This design was run with a modified .lib file in place of the original IHP SG13G2 PDK's. Gate delays, capacitances and power were changed (see the excerpt below), so these are not the results of the original IHP SG13G2. The PDK's .lef, .gds and wire RC files are unchanged.

`config.mk`:
```
export PLATFORM = ihp-sg13g2
export DESIGN_NAME = uart_tx_arbiter
export DESIGN_NICKNAME = d
export VERILOG_FILES = /design/src/rtl/uart_tx_arbiter.sv
export SDC_FILE = /design/constraint.sdc
export NUM_CORES = 1
export LEC_CHECK = 0
export ABC_AREA = 1
export BUFFER_PORTS_ARGS = -buffer_cell sg13g2_buf_2
export CAP_MARGIN = 20
export CORE_AREA = 24 24 114 152
export DETAILED_ROUTE_END_ITERATION = 12
export DIE_AREA = 0 0 138 176
export GPL_TIMING_DRIVEN = 0
export LIB_FILES = /design/modified/sg13g2_stdcell_typ_1p20V_25C.lib
export SLEW_MARGIN = 30
export SYNTH_ARGS = -nofsm -noshare
export SYNTH_HDL_FRONTEND = slang
export SYNTH_SLANG_ARGS = --single-unit
```
`constraint.sdc`:
```
create_clock -name clk -period 5.4 [get_ports clk]
set_input_delay 0.81 -clock clk [delete_from_list [all_inputs] [get_ports clk]]
set_output_delay 0.81 -clock clk [all_outputs]
set_load 0.02 [all_outputs]
```
`src/rtl/uart_tx_arbiter.sv`:
```
// uart_tx_arbiter: round-robin arbiter that lets NREQ byte sources share one
// UART transmitter. Each grant pulses req_ready/tx_start for one cycle and
// latches the winning byte into tx_data. The block then waits in WAIT until
// the transmitter reports tx_done.
// Optional feature: define UART_TX_ARB_TIMEOUT_EN to add a WAIT-state watchdog
// that abandons a transfer after TIMEOUT_CYCLES cycles and pulses timeout_err.
module uart_tx_arbiter #(
    parameter int unsigned NREQ           = 4,
    parameter int unsigned TIMEOUT_CYCLES = 4096
) (
    input  logic                    clk,
    input  logic                    rst,
    input  logic [NREQ-1:0]         req_valid,
    input  logic [8*NREQ-1:0]       req_data,
    output logic [NREQ-1:0]         req_ready,
    output logic                    tx_start,
    output logic [7:0]              tx_data,
    input  logic                    tx_busy,
    input  logic                    tx_done,
    output logic [$clog2(NREQ)-1:0] grant_id,
    output logic                    busy,
    output logic                    timeout_err
);

    localparam int unsigned IDW = $clog2(NREQ);

    // Elaboration-time parameter range checks
    if (NREQ < 2 || NREQ > 8) begin : g_bad_nreq
        $error("uart_tx_arbiter: NREQ must be in 2..8");
    end
    if (TIMEOUT_CYCLES < 2) begin : g_bad_timeout
        $error("uart_tx_arbiter: TIMEOUT_CYCLES must be at least 2");
    end

    typedef enum logic {
        IDLE = 1'b0,
        WAIT = 1'b1
    } state_t;

    state_t         state;
    logic [IDW-1:0] ptr;
    logic           win_found;
    logic [IDW-1:0] win_idx;
    logic [IDW-1:0] scan_idx;
    logic [IDW-1:0] ptr_next;
    logic [7:0]     data_arr [NREQ];

`ifdef UART_TX_ARB_TIMEOUT_EN
    localparam int unsigned CW = $clog2(TIMEOUT_CYCLES + 1);
    logic [CW-1:0] wait_cnt;
`endif

    // Split the flat data bus into one byte per requester
    always_comb begin
        for (int i = 0; i < NREQ; i++) begin
            data_arr[i] = req_data[8*i +: 8];
        end
    end

    // Round-robin search: first valid requester at or above ptr, wrapping
    always_comb begin
        win_found = 1'b0;
        win_idx   = '0;
        scan_idx  = '0;
        for (int unsigned i = 0; i < NREQ; i++) begin
            scan_idx = IDW'((32'(ptr) + i) % NREQ);
            if (!win_found && req_valid[scan_idx]) begin
                win_found = 1'b1;
                win_idx   = scan_idx;
            end
        end
    end

    // Pointer moves just past the winner, wrapping from NREQ-1 back to 0
    always_comb begin
        ptr_next = (win_idx == IDW'(NREQ - 1)) ? '0 : win_idx + 1'b1;
    end

    // Arbiter FSM with registered outputs
    always_ff @(posedge clk) begin
        if (rst) begin
            state     <= IDLE;
            ptr       <= '0;
            tx_data   <= 8'h00;
            grant_id  <= '0;
            req_ready <= '0;
            tx_start  <= 1'b0;
            busy      <= 1'b0;
`ifdef UART_TX_ARB_TIMEOUT_EN
            timeout_err <= 1'b0;
            wait_cnt    <= '0;
`endif
        end else begin
            req_ready <= '0;
            tx_start  <= 1'b0;
`ifdef UART_TX_ARB_TIMEOUT_EN
            timeout_err <= 1'b0;
`endif
            case (state)
                IDLE: begin
                    if (win_found && !tx_busy) begin
                        state     <= WAIT;
                        busy      <= 1'b1;
                        req_ready <= NREQ'(1) << win_idx;
                        tx_start  <= 1'b1;
                        tx_data   <= data_arr[win_idx];
                        grant_id  <= win_idx;
                        ptr       <= ptr_next;
`ifdef UART_TX_ARB_TIMEOUT_EN
                        wait_cnt  <= '0;
`endif
                    end
                end
                WAIT: begin
                    if (tx_done) begin
                        state <= IDLE;
                        busy  <= 1'b0;
`ifdef UART_TX_ARB_TIMEOUT_EN
                    end else if (wait_cnt == CW'(TIMEOUT_CYCLES - 1)) begin
                        state       <= IDLE;
                        busy        <= 1'b0;
                        timeout_err <= 1'b1;
                    end else begin
                        wait_cnt <= wait_cnt + 1'b1;
`endif
                    end
                end
            endcase
        end
    end

`ifndef UART_TX_ARB_TIMEOUT_EN
    // No watchdog in this build
    assign timeout_err = 1'b0;
`endif

endmodule

```
`ihp-sg13g2_excerpts/config.mk`:
```
# Excerpt of ihp-sg13g2/config.mk
# A value set with ?= is a default, which the design's own settings replace.
export DONT_USE_CELLS += \
sg13g2_lgcp_1 \
sg13g2_sighold \
sg13g2_slgcp_1 \
sg13g2_dfrbp_2
export CORE_MARGIN ?= 17.5
export PLACE_DENSITY ?= 0.65
export MIN_ROUTING_LAYER    ?= Metal2
export MAX_ROUTING_LAYER    ?= Metal5
```
`ihp-sg13g2_excerpts/tech.lef`:
```
# Excerpt of ihp-sg13g2/lef/sg13g2_tech.lef
LAYER Metal1
  TYPE ROUTING ;
  DIRECTION HORIZONTAL ;
  PITCH 0.42 ;
  WIDTH 0.16 ;
END Metal1
LAYER Metal2
  TYPE ROUTING ;
  DIRECTION VERTICAL ;
  PITCH 0.48 ;
  WIDTH 0.20 ;
END Metal2
LAYER Metal3
  TYPE ROUTING ;
  DIRECTION HORIZONTAL ;
  PITCH 0.42 ;
  WIDTH 0.20 ;
END Metal3
LAYER Metal4
  TYPE ROUTING ;
  DIRECTION VERTICAL ;
  PITCH 0.48 ;
  WIDTH 0.20 ;
END Metal4
LAYER Metal5
  TYPE ROUTING ;
  DIRECTION HORIZONTAL ;
  PITCH 0.42 ;
  WIDTH 0.20 ;
END Metal5
# Excerpt of ihp-sg13g2/lef/sg13g2_stdcell.lef
SITE CoreSite
  CLASS CORE ;
  SIZE 0.48 BY 3.78 ;
END CoreSite
```
`ihp-sg13g2_excerpts/setRC.tcl`:
```
# Excerpt of ihp-sg13g2/setRC.tcl
# Resistance in kohm and capacitance in pF, per um of wire. Final timing uses extracted values instead.
set_layer_rc -layer Metal2 -resistance 2.53519E-03 -capacitance 1.69121E-04
set_layer_rc -layer Metal3 -resistance 1.54329E-03 -capacitance 1.82832E-04
set_layer_rc -layer Metal4 -resistance 6.31424E-04 -capacitance 1.66454E-04
set_layer_rc -layer Metal5 -resistance 6.84051E-04 -capacitance 8.57431E-05
set_wire_rc -signal -resistance 2.07259E-03 -capacitance 1.73072E-04
set_wire_rc -clock -resistance 2.48603E-03 -capacitance 1.44812E-04
```
`ihp-sg13g2_excerpts/modified/cells.lib`:
```
/* modified .lib (not the original values) */
/* An excerpt, not the whole library; the values are the modified ones that the flow read. Cells:
   for some kinds of gate, the type with the most instances after synthesis (run 1). Some cells of
   the worst setup path after synthesis (run 1) are included. Delay tables are given for some arcs
   of that path, cut to the rows and columns near its slews and loads. The other tables are samples,
   cut to their first index points. Other cells, attributes and tables are omitted. */
/* /design/modified/sg13g2_stdcell_typ_1p20V_25C.lib (modified) */
library (sg13g2_stdcell_typ_1p20V_25C) {
  delay_model : table_lookup;
  capacitive_load_unit (1,pf);
  leakage_power_unit : "1pW";
  time_unit : "1ns";
  voltage_unit : "1V";
  nom_voltage : 1.2;
  power_lut_template (POWER_7x7ds1) {
    variable_1 : input_transition_time;
    variable_2 : total_output_net_capacitance;
  }
  lu_table_template (TIMING_DELAY_7x7ds1) {
    variable_1 : input_net_transition;
    variable_2 : total_output_net_capacitance;
  }
  power_lut_template (passive_POWER_7x1ds1) {
    variable_1 : input_transition_time;
  }
  cell (sg13g2_a221oi_1) {
    area : 14.5152;
    cell_leakage_power : 191.006;
    pin (Y) {
      direction : "output";
      function : "!((A1*A2)+(B1*B2)+C1)";
      timing () {
        related_pin : "A1";
        timing_sense : negative_unate;
        timing_type : combinational;
        cell_rise (TIMING_DELAY_7x7ds1) {
          index_1 ("0.0186, 0.0966");
          index_2 ("0.001, 0.0234");
          values ( \
            "0.168728, 0.485613", \
            "0.213516, 0.533724" \
          );
        }
      }
    }
    pin (A1) {
      direction : "input";
      capacitance : 0.00195792;
    }
    pin (A2) {
      direction : "input";
      capacitance : 0.00198163;
    }
    pin (B1) {
      direction : "input";
      capacitance : 0.00193019;
    }
    pin (B2) {
      direction : "input";
      capacitance : 0.00199359;
    }
    pin (C1) {
      direction : "input";
      capacitance : 0.00188489;
    }
  }
  cell (sg13g2_buf_8) {
    area : 23.5872;
    cell_leakage_power : 1066.74;
    pin (X) {
      direction : "output";
      function : "A";
      timing () {
        related_pin : "A";
        timing_sense : positive_unate;
        timing_type : combinational;
        cell_fall (TIMING_DELAY_7x7ds1) {
          index_1 ("0.0186, 0.0966");
          index_2 ("0.001, 0.1872");
          values ( \
            "0.100865, 0.205734", \
            "0.160317, 0.267122" \
          );
        }
      }
    }
    pin (A) {
      direction : "input";
      capacitance : 0.00573907;
    }
  }
  cell (sg13g2_dfrbpq_1) {
    area : 48.9888;
    cell_leakage_power : 709.617;
    pin (Q) {
      direction : "output";
      function : "IQ";
      timing () {
        related_pin : "CLK";
        timing_sense : non_unate;
        timing_type : rising_edge;
        cell_rise (TIMING_DELAY_7x7ds1) {
          index_1 ("0.0186, 0.0966, 0.174");
          index_2 ("0.001, 0.0234, 0.039");
          values ( \
            "0.24541, 0.347843, 0.415849", \
            "0.304396, 0.407732, 0.47592", \
            "0.344697, 0.447843, 0.516013" \
          );
        }
      }
    }
    pin (CLK) {
      direction : "input";
      capacitance : 0.00232653;
      internal_power () {
        rise_power (passive_POWER_7x1ds1) {
          index_1 ("0.0186, 0.0966");
          values ( \
            "0.00883744, 0.0085284" \
          );
        }
      }
    }
    pin (D) {
      direction : "input";
      capacitance : 0.00119248;
    }
    pin (RESET_B) {
      direction : "input";
      capacitance : 0.00427279;
    }
    ff (IQ,IQN) {
      clear : "RESET_B'";
      clocked_on : "CLK";
      next_state : "D";
    }
  }
  cell (sg13g2_inv_1) {
    area : 5.4432;
    cell_leakage_power : 81.2741;
    pin (Y) {
      direction : "output";
      function : "!(A)";
      internal_power () {
        related_pin : "A";
        rise_power (POWER_7x7ds1) {
          index_1 ("0.0186, 0.0966");
          index_2 ("0.001, 0.0234, 0.039");
          values ( \
            "0.00167021, 0.00214778, 0.00214122", \
            "0.00166971, 0.00188194, 0.00196626" \
          );
        }
      }
    }
    pin (A) {
      direction : "input";
      capacitance : 0.00272408;
    }
  }
  cell (sg13g2_inv_2) {
    area : 7.2576;
    pin (Y) {
      direction : "output";
      function : "!(A)";
      timing () {
        related_pin : "A";
        timing_sense : negative_unate;
        timing_type : combinational;
        cell_fall (TIMING_DELAY_7x7ds1) {
          index_1 ("0.0966, 0.174");
          index_2 ("0.001, 0.0468, 0.078");
          values ( \
            "0.0485897, 0.166494, 0.220157", \
            "0.0610063, 0.21469, 0.277769" \
          );
        }
      }
    }
    pin (A) {
      direction : "input";
      capacitance : 0.00539114;
    }
  }
  cell (sg13g2_nand2_1) {
    area : 7.2576;
    cell_leakage_power : 105.619;
    pin (Y) {
      direction : "output";
      function : "!(A*B)";
      timing () {
        related_pin : "A";
        timing_sense : negative_unate;
        timing_type : combinational;
        cell_rise (TIMING_DELAY_7x7ds1) {
          index_1 ("0.0186, 0.0966");
          index_2 ("0.001, 0.0234, 0.039");
          values ( \
            "0.0386206, 0.147663, 0.221163", \
            "0.0742995, 0.220172, 0.296295" \
          );
        }
      }
    }
    pin (A) {
      direction : "input";
      capacitance : 0.00230874;
    }
    pin (B) {
      direction : "input";
      capacitance : 0.0023825;
    }
  }
  cell (sg13g2_nor2_1) {
    area : 7.2576;
    cell_leakage_power : 122.727;
    pin (Y) {
      direction : "output";
      function : "!(A+B)";
      internal_power () {
        related_pin : "B";
        rise_power (POWER_7x7ds1) {
          index_1 ("0.0186, 0.0966");
          index_2 ("0.001, 0.0234");
          values ( \
            "0.00152439, 0.00180951", \
            "0.00146746, 0.00163666" \
          );
        }
      }
    }
    pin (A) {
      direction : "input";
      capacitance : 0.00285824;
    }
    pin (B) {
      direction : "input";
      capacitance : 0.00274392;
    }
  }
  cell (sg13g2_nor2_2) {
    area : 10.8864;
    pin (Y) {
      direction : "output";
      function : "!(A+B)";
      timing () {
        related_pin : "A";
        timing_sense : negative_unate;
        timing_type : combinational;
        cell_rise (TIMING_DELAY_7x7ds1) {
          index_1 ("0.0186, 0.0966, 0.174");
          index_2 ("0.001, 0.0234, 0.039");
          values ( \
            "0.0429401, 0.115761, 0.1652", \
            "0.0683736, 0.149219, 0.199526", \
            "0.0813035, 0.175196, 0.228437" \
          );
        }
      }
      timing () {
        related_pin : "B";
        timing_sense : negative_unate;
        timing_type : combinational;
        cell_fall (TIMING_DELAY_7x7ds1) {
          index_1 ("0.0186, 0.0966");
          index_2 ("0.001, 0.0234");
          values ( \
            "0.0215352, 0.0518953", \
            "0.0421103, 0.0948843" \
          );
        }
      }
    }
    pin (A) {
      direction : "input";
      capacitance : 0.00545512;
    }
    pin (B) {
      direction : "input";
      capacitance : 0.00526806;
    }
  }
  cell (sg13g2_nor2b_2) {
    area : 12.7008;
    pin (Y) {
      direction : "output";
      function : "!(A+!B_N)";
      timing () {
        related_pin : "A";
        timing_sense : negative_unate;
        timing_type : combinational;
        cell_rise (TIMING_DELAY_7x7ds1) {
          index_1 ("0.0186, 0.0966");
          index_2 ("0.001, 0.0468");
          values ( \
            "0.0334869, 0.181941", \
            "0.0559228, 0.220445" \
          );
        }
      }
      timing () {
        related_pin : "B_N";
        timing_sense : positive_unate;
        timing_type : combinational;
        cell_fall (TIMING_DELAY_7x7ds1) {
          index_1 ("0.0186, 0.0966");
          index_2 ("0.001, 0.0468");
          values ( \
            "0.0763541, 0.141457", \
            "0.116456, 0.182703" \
          );
        }
      }
    }
    pin (A) {
      direction : "input";
      capacitance : 0.00533135;
    }
    pin (B_N) {
      direction : "input";
      capacitance : 0.00251964;
    }
  }
  cell (sg13g2_o21ai_1) {
    area : 9.072;
    cell_leakage_power : 219.087;
    pin (Y) {
      direction : "output";
      function : "!((A1+A2)*B1)";
      timing () {
        related_pin : "A1";
        timing_sense : negative_unate;
        timing_type : combinational;
        cell_rise (TIMING_DELAY_7x7ds1) {
          index_1 ("0.0186, 0.0966");
          index_2 ("0.001, 0.0234, 0.039");
          values ( \
            "0.082215, 0.275061, 0.40711", \
            "0.117278, 0.314919, 0.447317" \
          );
        }
      }
    }
    pin (A1) {
      direction : "input";
      capacitance : 0.00222522;
    }
    pin (A2) {
      direction : "input";
      capacitance : 0.0022048;
    }
    pin (B1) {
      direction : "input";
      capacitance : 0.00211836;
    }
  }
  cell (sg13g2_or2_1) {
    area : 9.072;
    cell_leakage_power : 216.003;
    pin (X) {
      direction : "output";
      function : "(A+B)";
      timing () {
        related_pin : "A";
        timing_sense : positive_unate;
        timing_type : combinational;
        cell_rise (TIMING_DELAY_7x7ds1) {
          index_1 ("0.0186, 0.0966");
          index_2 ("0.001, 0.0234");
          values ( \
            "0.0597487, 0.129681", \
            "0.0991422, 0.16963" \
          );
        }
      }
    }
    pin (A) {
      direction : "input";
      capacitance : 0.00239469;
    }
    pin (B) {
      direction : "input";
      capacitance : 0.00222821;
    }
  }
  cell (sg13g2_tiehi) {
    area : 7.2576;
    cell_leakage_power : 85.9378;
    pin (L_HI) {
      direction : "output";
      function : "1";
    }
  }
  cell (sg13g2_xnor2_1) {
    area : 14.5152;
    cell_leakage_power : 227.877;
    pin (Y) {
      direction : "output";
      function : "!(A^B)";
      timing () {
        related_pin : "A";
        timing_sense : non_unate;
        timing_type : combinational;
        cell_rise (TIMING_DELAY_7x7ds1) {
          index_1 ("0.0186, 0.0966");
          index_2 ("0.001, 0.0234, 0.039");
          values ( \
            "0.070171, 0.240475, 0.356488", \
            "0.1057, 0.281972, 0.398454" \
          );
        }
      }
    }
    pin (A) {
      direction : "input";
      capacitance : 0.00489096;
    }
    pin (B) {
      direction : "input";
      capacitance : 0.00442683;
    }
  }
}
```
# results with the modified .lib
Yosys cells after proc, flatten, opt, wreduce, memory -nomap -nowiden
Cells that the tools add are included.
- register bits after elaboration: 19
- latch bits: 0
- RAM bits: 0
- memory bits (read-only): 0
- input port bits: 40
- word-level logic and storage cells: 61
- memories: 0
- $add $sub $neg: 4
- multiply operators: 0
- div/mod/pow operators: 0
- magnitude comparators: 5
- equal/unequal tests: 3
- shift operators: 1
- mux-type cells: 26
- bitwise gates (word level): 3
- reductions and logical operators: 12
- operators with widths (cell ; number):
    8-bit binary-select mux with 2-bit select ; 1
    8-bit 2-to-1 mux ; 2
    2-bit by 3-bit < comparator with 1-bit output (second input constant) ; 4
    1-bit 2-to-1 mux ; 12
    2-bit 2-to-1 mux ; 5
    1-bit binary-select mux with 2-bit select ; 4
    2-bit by 1-bit adder with 2-bit output (second input constant) ; 2
    2-bit adder (second input constant) ; 2
    1-bit logical AND ; 4
    1-bit zero test ; 4
    2-bit inequality test (second input constant) ; 2
    1-bit one-hot mux with 2 select lines ; 2
    2-bit AND reduction ; 2
    1-bit by 2-bit << shifter with 4-bit output (first input constant) ; 1
    3-bit greater-or-equal comparator (second input constant) ; 1
    2-bit inverter with 3-bit output ; 1
    3-bit OR reduction ; 1
    2-bit == test (second input constant) ; 1
    1-bit inverter ; 2
    2-bit OR reduction ; 1

Depth between registers and ports, before layout
Gate-level depths: netlist (run 1).
- word-level depth: 16
- gate-level depth with buffers: 15

Least setup slack after synthesis (run 1)
OpenSTA, ideal clock, no wires.
- path type: in2reg
- start point: input req_valid[1]
- end point: register tx_data[5]
- library setup time: 197 ps
- arrival: 1854 ps
- slack: 3350 ps
- cell stages on the path: 13
- path through: nor2_1 nor3_2 nor2_1 nand2_1 nor2_2 inv_2 nor2b_2 buf_8 nor2b_2 nor2_2 nor2b_2 nor2b_2 nand2_1
- longest elaborated chain between the ends: 16
- ends and longest elaborated chain (item ; RTL line ; source):
    from (decl) ; 13 ; input logic [NREQ-1:0] req_valid,
    1-bit binary-select mux with 2-bit select ; 67 ; if (!win_found && req_valid[scan_idx]) begin
    1-bit 2-to-1 mux (not written as such) ; 67 ;
    1-bit 2-to-1 mux ; 67 ;
    1-bit zero test ; 67 ;
    1-bit logical AND ; 67 ;
    1-bit 2-to-1 mux ; 67 ;
    1-bit zero test ; 67 ;
    1-bit logical AND ; 67 ;
    1-bit 2-to-1 mux ; 67 ;
    1-bit zero test ; 67 ;
    1-bit logical AND ; 67 ;
    2-bit 2-to-1 mux ; 67 ;
    2-bit inverter with 3-bit output (not written as such) ; 106 ; tx_data <= data_arr[win_idx];
    8-bit binary-select mux with 2-bit select ; 106 ;
    8-bit 2-to-1 mux (not written as such) (2 in series) ; 106 ;
    to (signal assigned) ; 106 ;
    to (decl) ; 17 ; output logic [7:0] tx_data,
Parallel ways exist; a longest one is shown, timed or not. The select of a mux whose other input is x is not followed.
A chain may end at the register's enable or synchronous reset.

Worst setup path in the final report (run 1)
- start point: register ptr[0]
- end point: register tx_data[6]
- longest elaborated chain between the ends: 16
- ends and longest elaborated chain (item ; RTL line ; source):
    from (decl) ; 41 ; logic [IDW-1:0] ptr;
    from (signal assigned) ; 108 ; ptr <= ptr_next;
    branches (longest 16 deep; another with 2-bit by 1-bit adder with 2-bit output) ; - ;
Several ways; the timed one is not identified. The select of a mux whose other input is x is not followed.

Use of the excerpt's cells after synthesis (run 1)
- cells by type (cell type ; number ; area (um^2)):
    nor2_1 ; 35 ; 254.0
    inv_1 ; 33 ; 179.6
    dfrbpq_1 ; 19 ; 930.8
    nor2b_2 ; 13 ; 165.1
    nor2_2 ; 12 ; 130.6
    o21ai_1 ; 10 ; 90.7
    nand2_1 ; 10 ; 72.6
    inv_2 ; 8 ; 58.1
    buf_8 ; 4 ; 94.3
    a221oi_1 ; 1 ; 14.5
    xnor2_1 ; 1 ; 14.5
    or2_1 ; 1 ; 9.1
    tiehi ; 1 ; 7.3
    types not in the excerpt (14) ; 66 ; 703.9
    total ; 214 ; 2725.2

Worst setup path after synthesis (run 1), arc by arc
OpenSTA, ideal clock, no wires.
- path type: in2reg
- arrival at the input port: 0.8100 ns
- arcs (cell type ; timing arc ; edges ; slew at the input (ns) ; output load (pF) ; arc delay (ns) ; arrival at the output (ns)):
    nor2_1 ; A to Y ; fall to rise ; 0.0000 ; 0.0082 ; 0.0849 ; 0.8949
    nor3_2 ; C to Y ; rise to fall ; 0.1021 ; 0.0058 ; 0.0572 ; 0.9521
    nor2_1 ; A to Y ; fall to rise ; 0.0366 ; 0.0051 ; 0.0782 ; 1.0304
    nand2_1 ; A to Y ; rise to fall ; 0.0693 ; 0.0055 ; 0.1126 ; 1.1430
    nor2_2 ; A to Y ; fall to rise ; 0.0886 ; 0.0283 ; 0.1616 ; 1.3046
    inv_2 ; A to Y ; rise to fall ; 0.1477 ; 0.0025 ; 0.0614 ; 1.3659
    nor2b_2 ; B_N to Y ; fall to fall ; 0.0431 ; 0.0080 ; 0.0990 ; 1.4649
    buf_8 ; A to X ; fall to fall ; 0.0588 ; 0.0574 ; 0.1636 ; 1.6285
    nor2b_2 ; A to Y ; fall to rise ; 0.0607 ; 0.0054 ; 0.0607 ; 1.6892
    nor2_2 ; B to Y ; rise to fall ; 0.0524 ; 0.0052 ; 0.0379 ; 1.7272
    nor2b_2 ; A to Y ; fall to rise ; 0.0341 ; 0.0055 ; 0.0528 ; 1.7799
    nor2b_2 ; A to Y ; rise to fall ; 0.0475 ; 0.0023 ; 0.0316 ; 1.8116
    nand2_1 ; A to Y ; fall to rise ; 0.0240 ; 0.0012 ; 0.0420 ; 1.8536
- arrival: 1.8536 ns
- required time: 5.2034 ns
- slack: 3.3499 ns

# results with the modified .lib
==> impl_metrics.py, run 1 <==
metrics = {
    "route": {
        "drtPass1Iterations": 4,
        "drcViolationCount": 0,
        "highest_layer": "Metal4",
        "vias_per_cell": 4.67,
        "routed_wl_mm": 6.72,
        "vias": 1406,
        "wl_metal2_mm": 3.75,
        "postRouteAntennaNets": 0,
        "drt-initial-drc-count": 35,
        "dr_wl_metal3_mm": 2.78,
        "wl_metal4_um": 195,
        "avgRoutedWirePerCell_um": 22.3,
    },
    "sta": {
        "finClkSkew_ps": 7.64,
        "fmax_ghz": 0.360,
        "slew_headroom_pct": 80.5,
        "layout_min_cycle_time_ps": 2780,
        "fin_ws_ps": 2620,
        "timing.final.crit_share_pct": 51.5,
        "worst_pin_slew_ps": 488,
        "final-hold-violation-count": 0,
        "drv_fanout": 0,
        "rsz0062_at_grt": "no",
        "final.setup.tns_ps": 0,
        "setup_viol": 0,
        "final-max-slew-violation-count": 0,
    },
    "logic_synthesis": {
        "avgSynthCellArea_um2": 12.7,
        "synth_top_area_share_pct": 34.2,
        "synth-simple-area-share_pct": 44.1,
        "synth_comb_area_leader": "simple AND/OR/NAND/NOR gates",
        "ys_seq_elements": 19,
        "synth_area_leader_cell": "dfrbpq_1",
        "synthFlopType": "dfrbpq_1",
        "synthTopCellsByArea": "dfrbpq_1 34%, nor2b_1 10%, nor2_1 9.3%",
        "synthXorXnorAreaFrac_pct": 1.07,
        "syn-cell-area_um2": 2730,
        "ys_warn_count": 1,
        "syn_inst": 214,
        "synth.distinct_cells": 27,
        "synth.area.mux_share_pct": 0,
        "synth_compound_area_share_pct": 5.06,
        "seq_area_frac_synth_pct": 34.2,
    },
    "cells_and_area": {
        "mostFrequentLayoutCells": "55 x buf_2, 35 x nor2_1, 33 x inv_1",
        "area_growth_pct": 28.4,
        "layout.area.seq_um2": 931,
        "layout-drive-gt1-share_pct": 35.9,
        "nFillCells": 806,
        "fin_cells": 301,
        "nets": 342,
        "n_antenna_cell": 0,
        "stdcell_area_um2": 3500,
        "layout_commonest_cell": "buf_2",
        "multi_input_area_um2": 1370,
    },
    "clock_network": {
        "cts-root-buf": "buf_4",
        "htree_levels": 2,
        "cts_made_buffers": 5,
        "cts_setup_buffers": 0,
        "ctsHoldBuffers": 0,
        "cts_resized": 0,
        "cts.path.max_buffers": 2,
        "cts_tree": "built",
        "clk_latency_ps": 300,
        "cts.reportedPaths.clkPinSlew_ps": 70,
        "clock-sinks": 19,
    },
    "outcome": {
        "outcome": "finished, final reports clean",
    },
    "critical_path": {
        "cp-end-kind": "flip-flop",
        "critPathArrivalTime_ps": 2900,
        "start_kind": "flip-flop",
        "path_max_fanout": 8,
        "path_class": "reg2reg",
        "critical_path_required_ps": 5520,
    },
    "die": {
        "tap_cells": 0,
        "start_util_pct": 24.3,
        "die_h_um": 176,
        "dieArea_um2": 24300,
        "die_w_um": 138,
        "io_pins": 57,
        "coreArea_um2": 11200,
        "row_count": 33,
    },
    "global_route": {
        "grtUsageTotal_pct": 3.82,
        "grt_max_degree": 9,
        "antenna_found_initial": 0,
        "grt_pass1_wl_mm": 9.76,
        "grt-ovfl-total": 0,
        "grt_pass1_vias": 1405,
    },
    "place": {
        "io_buffers": 55,
        "place_ws_ps": 2510,
        "place.gp.congestion": 0.509,
        "placed_cell_area_um2": 3410,
        "hpwl_mm": 5.69,
        "dpl.cell_count": 295,
    },
    "run": {
        "drv_cap": 0,
    },
    "power": {
        "peakVddDrop_mv": 1.95,
        "p_leak_nw": 723,
        "powerDensity_nw_per_um2": 175,
        "power.total_mw": 0.612,
    },
    "hold_path": {
        "holdCritPathClass": "reg2reg",
    },
}
==> worst max-delay path, stage by stage (launching register included) <==
cell and delay (ps):
dfrbpq_1 360, buf_16 170, buf_1 300, xor2_1 270, nor2_2 80, nor2_2 80
nor2_1 70, nor3_2 310, buf_8 270, buf_1 330, nor3_1 100, o21ai_1 140
nand2_1 120
==> kinds of logic (layout without fill, tap and decap cells) <==
logic type | count (synthesis) | in the layout
AOI/OAI and AO/OA | 14 | 14
buffers and inverters | 49 | 118
DFF | 19 | 19
and+or+nand+nor | 128 | 128
other | 2 | 20
xor gates and xnor gates | 2 | 2
==> registers in the layout (all words and copies together), names as in the netlist <==
signal	count
busy	1
tx_start	1
grant_id	2
req_ready	4
state	1
ptr	2
tx_data	8
==> synth_stat cells (2+ instances only) <==
cell type   n
o21ai_1    10
buf_8       4
nor3_2      7
nand2_1    10
nor4_1      2
nor2_2     12
nor2b_1    31
nand2b_1    2
inv_1      33
inv_2       8
dfrbpq_1   19
nor3_1     15
nor2b_2    13
nor2_1     35
==> through the flow <==
stage               hold WS [ps]  utilization [%]
floorplan                    460                -
global placement             458             30.0
detailed placement           481             30.5
CTS                          511             31.3
global route                 547             31.3
finish                       499             31.3
==> final timing paths <==
check,from,endpoint,slack (ps),depth (start not counted)
setup / recovery,ptr[0]$_SDFFE_PP0P_,tx_data[6]$_SDFFE_PP0P_,2620,12
hold reg to reg,busy$_SDFFE_PP0P_,busy$_SDFFE_PP0P_,500,2
setup reg to reg,ptr[0]$_SDFFE_PP0P_,tx_data[6]$_SDFFE_PP0P_,2620,12
hold / removal,busy$_SDFFE_PP0P_,busy$_SDFFE_PP0P_,500,2
==> power breakdown <==
group / switching, mW / internal (mW)
clock: 0.0299 / 0.0485
combinational: 0.181 / 0.145
sequential: 0.00984 / 0.198
total: 0.221 / 0.391
==> routing by layer <==
layer	up-vias	GRT usage (%)
Metal1	811	-
Metal2	577	9.72
Metal3	18	5.71
Metal4	0	0.400
Metal5	-	0
==> area by class of cell <==
type	count	share of cell area (%)
flip-flops and latches	19	26.6
plain buffers	7	4.61
multi-input cells	144	39.1
clock buffers	6	2.49
repair buffers	63	15.9
tie cells	20	4.15
inverters	42	7.10
(Power assumes the default switching activity.)
==> run 2, diff against run 1 <==
--- a/config.mk
+++ b/config.mk
@@ -5,12 +5,12 @@
 export SDC_FILE = /design/constraint.sdc
 export NUM_CORES = 1
 export LEC_CHECK = 0
-export ABC_AREA = 1
+export ABC_AREA = 0
 export BUFFER_PORTS_ARGS = -buffer_cell sg13g2_buf_2
 export CAP_MARGIN = 20
-export CORE_AREA = 24 24 114 152
+export CORE_AREA = 24 24 108 144
 export DETAILED_ROUTE_END_ITERATION = 12
-export DIE_AREA = 0 0 138 176
+export DIE_AREA = 0 0 132 168
 export GPL_TIMING_DRIVEN = 0
 export LIB_FILES = /design/modified/sg13g2_stdcell_typ_1p20V_25C.lib
 export SLEW_MARGIN = 30
==> constraint.sdc (replaced) <==
create_clock -name clk -period 2.3 [get_ports clk]
set_input_delay 0.345 -clock clk [delete_from_list [all_inputs] [get_ports clk]]
set_output_delay 0.345 -clock clk [all_outputs]
set_load 0.02 [all_outputs]
# results with the modified .lib
==> run 2 against run 1 <==
Against the previous run: core utilization is 2.2 points higher; flip-flop and latch count unchanged; area after synthesis is 13% lower; final area down 5.9%; largest cell class unchanged; final cell count is 18% lower; routed wire length grew 3.5%; clock power is 140% higher; via count down 1.2%; largest power group is now sequential cells; sequential share of layout area grew 1.7 points.
==> impl_metrics.py, run 2 <==
metrics = {
    "logic_synthesis": {
        "yosys-top-cells-count": "19 x dfrbpq_1, 16 x nand2_1, 10 x nand2b_1, 9 x a221oi_1",
        "synth.most_common_cell": "dfrbpq_1",
        "syn_inst": 151,
        "seq_area_frac_synth_pct": 39.0,
        "avgSynthCellArea_um2": 15.8,
        "synth.distinct_cells": 30,
        "ys_warn_count": 1,
        "synthTopCellsByArea": "dfrbpq_1 39%, a221oi_1 5.5%, nand2_1 4.9%",
        "synth_area_leader_cell": "dfrbpq_1",
        "ys_seq_elements": 19,
        "synthFlopType": "dfrbpq_1",
        "synth_top_area_share_pct": 39.0,
        "syn-cell-area_um2": 2380,
    },
    "die": {
        "io_pins": 57,
        "start_util_pct": 24.2,
        "die_w_um": 132,
        "tap_cells": 0,
        "row_count": 31,
        "die_h_um": 168,
        "coreArea_um2": 9840,
        "dieArea_um2": 22200,
    },
    "cells_and_area": {
        "mostFrequentLayoutCells": "61 x buf_2, 19 x tiehi, 18 x dfrbpq_1",
        "nets": 288,
        "largest_register_ffs": 8,
        "n_antenna_cell": 0,
        "largest_register": "tx_data",
        "layout-drive-gt1-share_pct": 35.2,
        "post-route-util_pct": 33.5,
        "area_growth_pct": 38.2,
        "stdcell_area_um2": 3290,
        "nFillCells": 675,
        "reg_top3": "tx_data x8, req_ready x4",
        "layout_commonest_cell": "buf_2",
    },
    "critical_path": {
        "start_kind": "flip-flop",
        "critPathArrivalTime_ps": 2310,
        "path_max_fanout": 8,
        "cp-end-kind": "flip-flop",
        "path_class": "reg2reg",
        "critical_path_required_ps": 2430,
    },
    "sta": {
        "fmax_ghz": 0.460,
        "final.setup.tns_ps": 0,
        "layout_min_cycle_time_ps": 2180,
        "timing.final.crit_share_pct": 94.6,
        "drv_fanout": 0,
        "slew_headroom_pct": 86.7,
        "worst_pin_slew_ps": 334,
        "final-hold-violation-count": 0,
        "finClkSkew_ps": 3.17,
        "setup_viol": 0,
        "final-max-slew-violation-count": 0,
        "rsz0062_at_grt": "no",
    },
    "clock_network": {
        "cts-root-buf": "buf_4",
        "ctsHoldBuffers": 0,
        "htree_levels": 2,
        "clk_latency_ps": 310,
        "cts.path.max_buffers": 2,
        "clock-sinks": 19,
        "cts_tree": "built",
        "cts.reportedPaths.clkPinSlew_ps": 70,
        "cts_made_buffers": 5,
    },
    "route": {
        "drt-initial-drc-count": 64,
        "vias_per_cell": 5.62,
        "vias": 1389,
        "wl_metal2_mm": 3.90,
        "wl_metal4_um": 218,
        "drcViolationCount": 0,
        "avgRoutedWirePerCell_um": 28.1,
        "routed_wl_mm": 6.95,
        "highest_layer": "Metal4",
        "dr_wl_metal3_mm": 2.83,
        "postRouteAntennaNets": 0,
        "drtPass1Iterations": 4,
    },
    "power": {
        "share_comb_of_total_power_pct": 27.1,
        "powerDensity_nw_per_um2": 240,
        "seqPwrFrac_pct": 49.3,
        "power.total_mw": 0.791,
        "p_sw_mw": 0.175,
        "peakVddDrop_mv": 2.60,
        "p_sw_share_pct": 22.1,
        "p_leak_nw": 626,
        "p_clk_share_pct": 23.6,
        "p_int_mw": 0.615,
    },
    "outcome": {
        "outcome": "finished, final reports clean",
    },
    "place": {
        "io_buffers": 54,
        "place.gp.congestion": 0.522,
        "hpwl_mm": 5.71,
        "placed_cell_area_um2": 3080,
    },
    "global_route": {
        "grt-ovfl-total": 0,
        "grt_max_degree": 9,
        "grtUsageTotal_pct": 4.33,
        "antenna_found_initial": 0,
        "grt_pass1_vias": 1409,
        "grt_pass1_wl_mm": 10.2,
    },
    "hold_path": {
        "holdCritPathClass": "in2reg",
    },
    "run": {
        "drv_cap": 0,
    },
}
[run 2: cell type report]
| class | count | area, µm² | area share (%) |
|---|---|---|---|
| Buffer | 11 | 151 | 4.57 |
| Multi-Input combinational cell | 115 | 1270 | 38.4 |
| Sequential cell | 19 | 933 | 28.3 |
| Clock buffer | 6 | 87.1 | 2.64 |
| Timing Repair Buffer | 72 | 691 | 21.0 |
| Inverter | 4 | 21.8 | 0.661 |
| Tie cell | 20 | 145 | 4.41 |
[run 2: worst max-delay path, cell delays in order (launching register included)]
cell and delay [ps]:
dfrbpq_2 350, nor2b_2 60, buf_2 190, or4_1 260, buf_8 140, buf_4 160, nand2_2 110, buf_8 180
buf_8 150, mux2_1 210, a21o_1 190
[run 2: what timing repair did]
action / CTS / global route
setup buffers: 1 / 6
gates resized for setup: 8 / 10
endpoints found under the setup margin: 13 / 9
pin swaps: 1 / 3
gates cloned: 0 / 0
[run 2: cells by family after synthesis]
| kind of cell | count (synthesis) | share of synthesized area [%] |
|---|---|---|
| flip-flops | 19 | 39.0 |
| AO/OA/AOI/OAI | 36 | 17.8 |
| buffers and inverters | 15 | 7.23 |
| AND/OR/NAND/NOR | 70 | 28.3 |
| other | 2 | 0.609 |
| XOR/XNOR | 1 | 0.609 |
| multiplexers | 8 | 6.39 |
[run 2: power by group through the flow]
stage | logic (mW) | clock network [mW] | registers [mW]
3_3_place_gp | 0.185 | 0 | 0.396
4_1_cts | 0.205 | 0.195 | 0.390
5_1_grt | 0.236 | 0.208 | 0.392
6_report | 0.214 | 0.187 | 0.390
2_1_floorplan | 0.105 | 0 | 0.406
3_5_place_dp | 0.197 | 0 | 0.397
[run 2: routing by layer]
metal / vias up / global-route usage [%]
Metal3: 30 / 6.27
Metal2: 617 / 11.7
Metal4: 0 / 0
Metal1: 742 / -
Metal5: - / 0
[run 2: through the flow]
stage                     cells  hold slack (ps)  worst slack [ps]
after detailed placement    234              480              -843
after global routing        247              402              2.53
after CTS                   241              396              36.3
final                       247              402               124
after global placement      223              473               242
after floorplan             169              475               550
[run 2: worst paths after layout]
check / end / from / depth (start not counted) / slack [ps]
max reg2reg: tx_data[5]$_SDFFE_PP0P_ / ptr[0]$_SDFFE_PP0P_ / 10 / 120
max: tx_data[5]$_SDFFE_PP0P_ / ptr[0]$_SDFFE_PP0P_ / 10 / 120
min: state$_SDFF_PP0_ / rst / 2 / 400
min reg2reg: grant_id[0]$_SDFFE_PP0P_ / grant_id[0]$_SDFFE_PP0P_ / 2 / 510
==> run 3, diff against run 2 <==
--- a/config.mk
+++ b/config.mk
@@ -7,10 +7,10 @@
 export LEC_CHECK = 0
 export ABC_AREA = 0
 export BUFFER_PORTS_ARGS = -buffer_cell sg13g2_buf_2
-export CAP_MARGIN = 20
-export CORE_AREA = 24 24 108 144
+export CORE_AREA = 24 24 95 167
+export CTS_BUF_LIST = sg13g2_buf_16
 export DETAILED_ROUTE_END_ITERATION = 12
-export DIE_AREA = 0 0 132 168
+export DIE_AREA = 0 0 119 191
 export GPL_TIMING_DRIVEN = 0
 export LIB_FILES = /design/modified/sg13g2_stdcell_typ_1p20V_25C.lib
 export SLEW_MARGIN = 30
# results with the modified .lib
==> run 3 against run 2 <==
Against the previous run: sequential share of layout area shrank 0.73 points; die area rose by 2.5%; final area up 2.6%; fmax grew 0.52%.
==> impl_metrics.py, run 3 (synthesized netlist as in run 2, its figures left out) <==
metrics = {
    "outcome": {
        "outcome": "finished, final reports clean",
    },
    "cells_and_area": {
        "nets": 283,
        "reg_top3": "tx_data x8, req_ready x4",
        "mostFrequentLayoutCells": "63 x buf_2, 19 x tiehi, 18 x dfrbpq_1",
        "fin_cells": 242,
        "n_antenna_cell": 0,
        "layout_commonest_cell": "buf_2",
        "largest_register": "tx_data",
        "layout-drive-gt1-share_pct": 36.0,
        "nFillCells": 674,
        "largest_register_ffs": 8,
        "area_growth_pct": 41.9,
    },
    "power": {
        "peakVddDrop_mv": 2.16,
        "p_int_mw": 0.879,
        "power.total_mw": 1.08,
        "powerDensity_nw_per_um2": 319,
        "share_comb_of_total_power_pct": 19.3,
        "p_sw_share_pct": 18.4,
        "p_clk_share_pct": 44.2,
        "seqPwrFrac_pct": 36.5,
        "p_sw_mw": 0.198,
        "p_leak_nw": 624,
    },
    "critical_path": {
        "reg2reg_depth": 9,
        "reg2reg_slack_ps": 200,
        "path_common_cell": "buf_8",
        "cp-end-kind": "flip-flop",
        "crit_path_end": "tx_data[4]$_SDFFE_PP0P_",
        "crit_chain": "buf_2 -> nor2b_2 -> buf_8 -> buf_2 -> or4_1 -> buf_8 -> buf_4 -> nand2_2 -> buf_8 -> buf_8 -> mux2_1 -> a21o_1",
        "timing.rr.end": "tx_data[6]$_SDFFE_PP0P_",
        "critical_path_required_ps": 2330,
        "path_class": "in2reg",
        "critPathArrivalTime_ps": 2190,
        "slowest_delay_ps": 230,
        "r2r-start": "ptr[1]$_SDFFE_PP0P_",
        "crit_start": "req_valid[2]",
        "start_kind": "input pin",
        "critPathSlowestCell": "or4_1",
        "path_max_fanout": 8,
    },
    "die": {
        "io_pins": 57,
        "coreArea_um2": 9870,
        "die_h_um": 191,
        "start_util_pct": 24.2,
        "dieArea_um2": 22700,
        "row_count": 37,
        "tap_cells": 0,
        "die_w_um": 119,
    },
    "sta": {
        "finClkSkew_ps": 3.21,
        "layout_min_cycle_time_ps": 2160,
        "rsz0062_at_grt": "no",
        "worst_pin_slew_ps": 306,
        "setup_viol": 0,
        "holdWs_ps": 497,
        "final-max-slew-violation-count": 0,
        "timing.final.crit_share_pct": 94.1,
        "slew_headroom_pct": 87.8,
        "final-hold-violation-count": 0,
        "drv_fanout": 0,
        "fmax_ghz": 0.462,
    },
    "route": {
        "drt-initial-drc-count": 115,
        "routed_wl_mm": 6.93,
        "vias_per_cell": 5.59,
        "vias": 1352,
        "avgRoutedWirePerCell_um": 28.6,
        "postRouteAntennaNets": 0,
        "drtPass1Iterations": 4,
        "drcViolationCount": 0,
    },
    "global_route": {
        "grt_pass1_vias": 1415,
        "grt-ovfl-total": 0,
        "grt_pass1_wl_mm": 10.4,
        "grt_max_degree": 9,
        "antenna_found_initial": 0,
        "grtUsageTotal_pct": 4.43,
    },
    "clock_network": {
        "clock-sinks": 19,
        "cts.reportedPaths.clkPinSlew_ps": 30,
        "clk_latency_ps": 220,
        "cts_tree": "built",
        "cts.path.max_buffers": 2,
        "htree_levels": 2,
        "cts_made_buffers": 5,
        "cts-root-buf": "buf_16",
    },
    "hold_path": {
        "hp-start": "grant_id[1]$_SDFFE_PP0P_",
        "holdCritPathClass": "reg2reg",
    },
    "place": {
        "hpwl_mm": 5.71,
        "dpl.cell_count": 234,
        "io_buffers": 54,
        "place.gp.congestion": 0.513,
    },
    "run": {
        "drv_cap": 0,
    },
}
==> run 3: cell count changes in the layout (fill, tap and decap cells not counted), sizes merged <==
cell  change
inv       +1
buf       -6
==> run 3: cell type report <==
cell class / count / area (µm²) / area share [%]
tie: 20 / 145 / 4.29
multi-input combinational: 115 / 1270 / 37.4
clock buffer: 5 / 227 / 6.71
clock inverter: 1 / 5.44 / 0.161
timing repair buffer: 67 / 633 / 18.7
inverter: 4 / 21.8 / 0.644
buffer: 11 / 151 / 4.45
sequential: 19 / 933 / 27.6
==> run 3: power by group through the flow <==
stage | clock, mW | combinational (mW) | sequential, mW
2_1_floorplan | 0 | 0.105 | 0.406
3_3_place_gp | 0 | 0.184 | 0.397
3_5_place_dp | 0 | 0.196 | 0.397
4_1_cts | 0.486 | 0.201 | 0.394
5_1_grt | 0.500 | 0.229 | 0.396
6_report | 0.476 | 0.208 | 0.394
==> run 3: how the worst min path moves through the flow <==
stage / end / slack (ps) / depth (start not counted)
3_5_place_dp: grant_id[1]$_SDFFE_PP0P_ / 480 / 2
3_3_place_gp: grant_id[0]$_SDFFE_PP0P_ / 470 / 2
2_1_floorplan: state$_SDFF_PP0_ / 480 / 2
5_1_grt: grant_id[0]$_SDFFE_PP0P_ / 540 / 2
6_report: grant_id[1]$_SDFFE_PP0P_ / 500 / 2
4_1_cts: state$_SDFF_PP0_ / 490 / 3
==> run 3: what timing repair did <==
item | CTS | global route
setup endpoints to repair | 12 | 10
hold buffers | 0 | 0
pin swaps | 0 | 2
gates resized for setup | 8 | 8
setup buffers | 1 | 1
==> run 3: routing by layer <==
layer / track usage [%] / up-vias / share of wire (%) / routed length (µm)
Metal5: 0 / - / 0 / 0
Metal4: 0.104 / 0 / 2.7 / 187
Metal3: 6.03 / 27 / 39 / 2690
Metal2: 12.4 / 590 / 58 / 4050
Metal1: - / 735 / - / -
==> run 3: metrics by stage <==
stage | worst slack, ps | area [µm²] | TNS (ps) | util, %
after floorplan | 550 | 2510 | 0 | -
after CTS | 17.6 | 3340 | 0 | 33.9
final | 135 | 3380 | 0 | 34.3
after global placement | 229 | 3000 | 0 | 30.4
after global routing | 6.60 | 3380 | 0 | 34.3
after detailed placement | -737 | 3080 | -6030 | 31.3
==> run 3: worst max-delay path, delay by kind of cell <==
kind / cells / cell delay, ps
muxes: 1 / 220
AOI/OAI and AO/OA: 1 / 190
buffers and inverters: 7 / 1020
and+or+nand+nor: 3 / 420
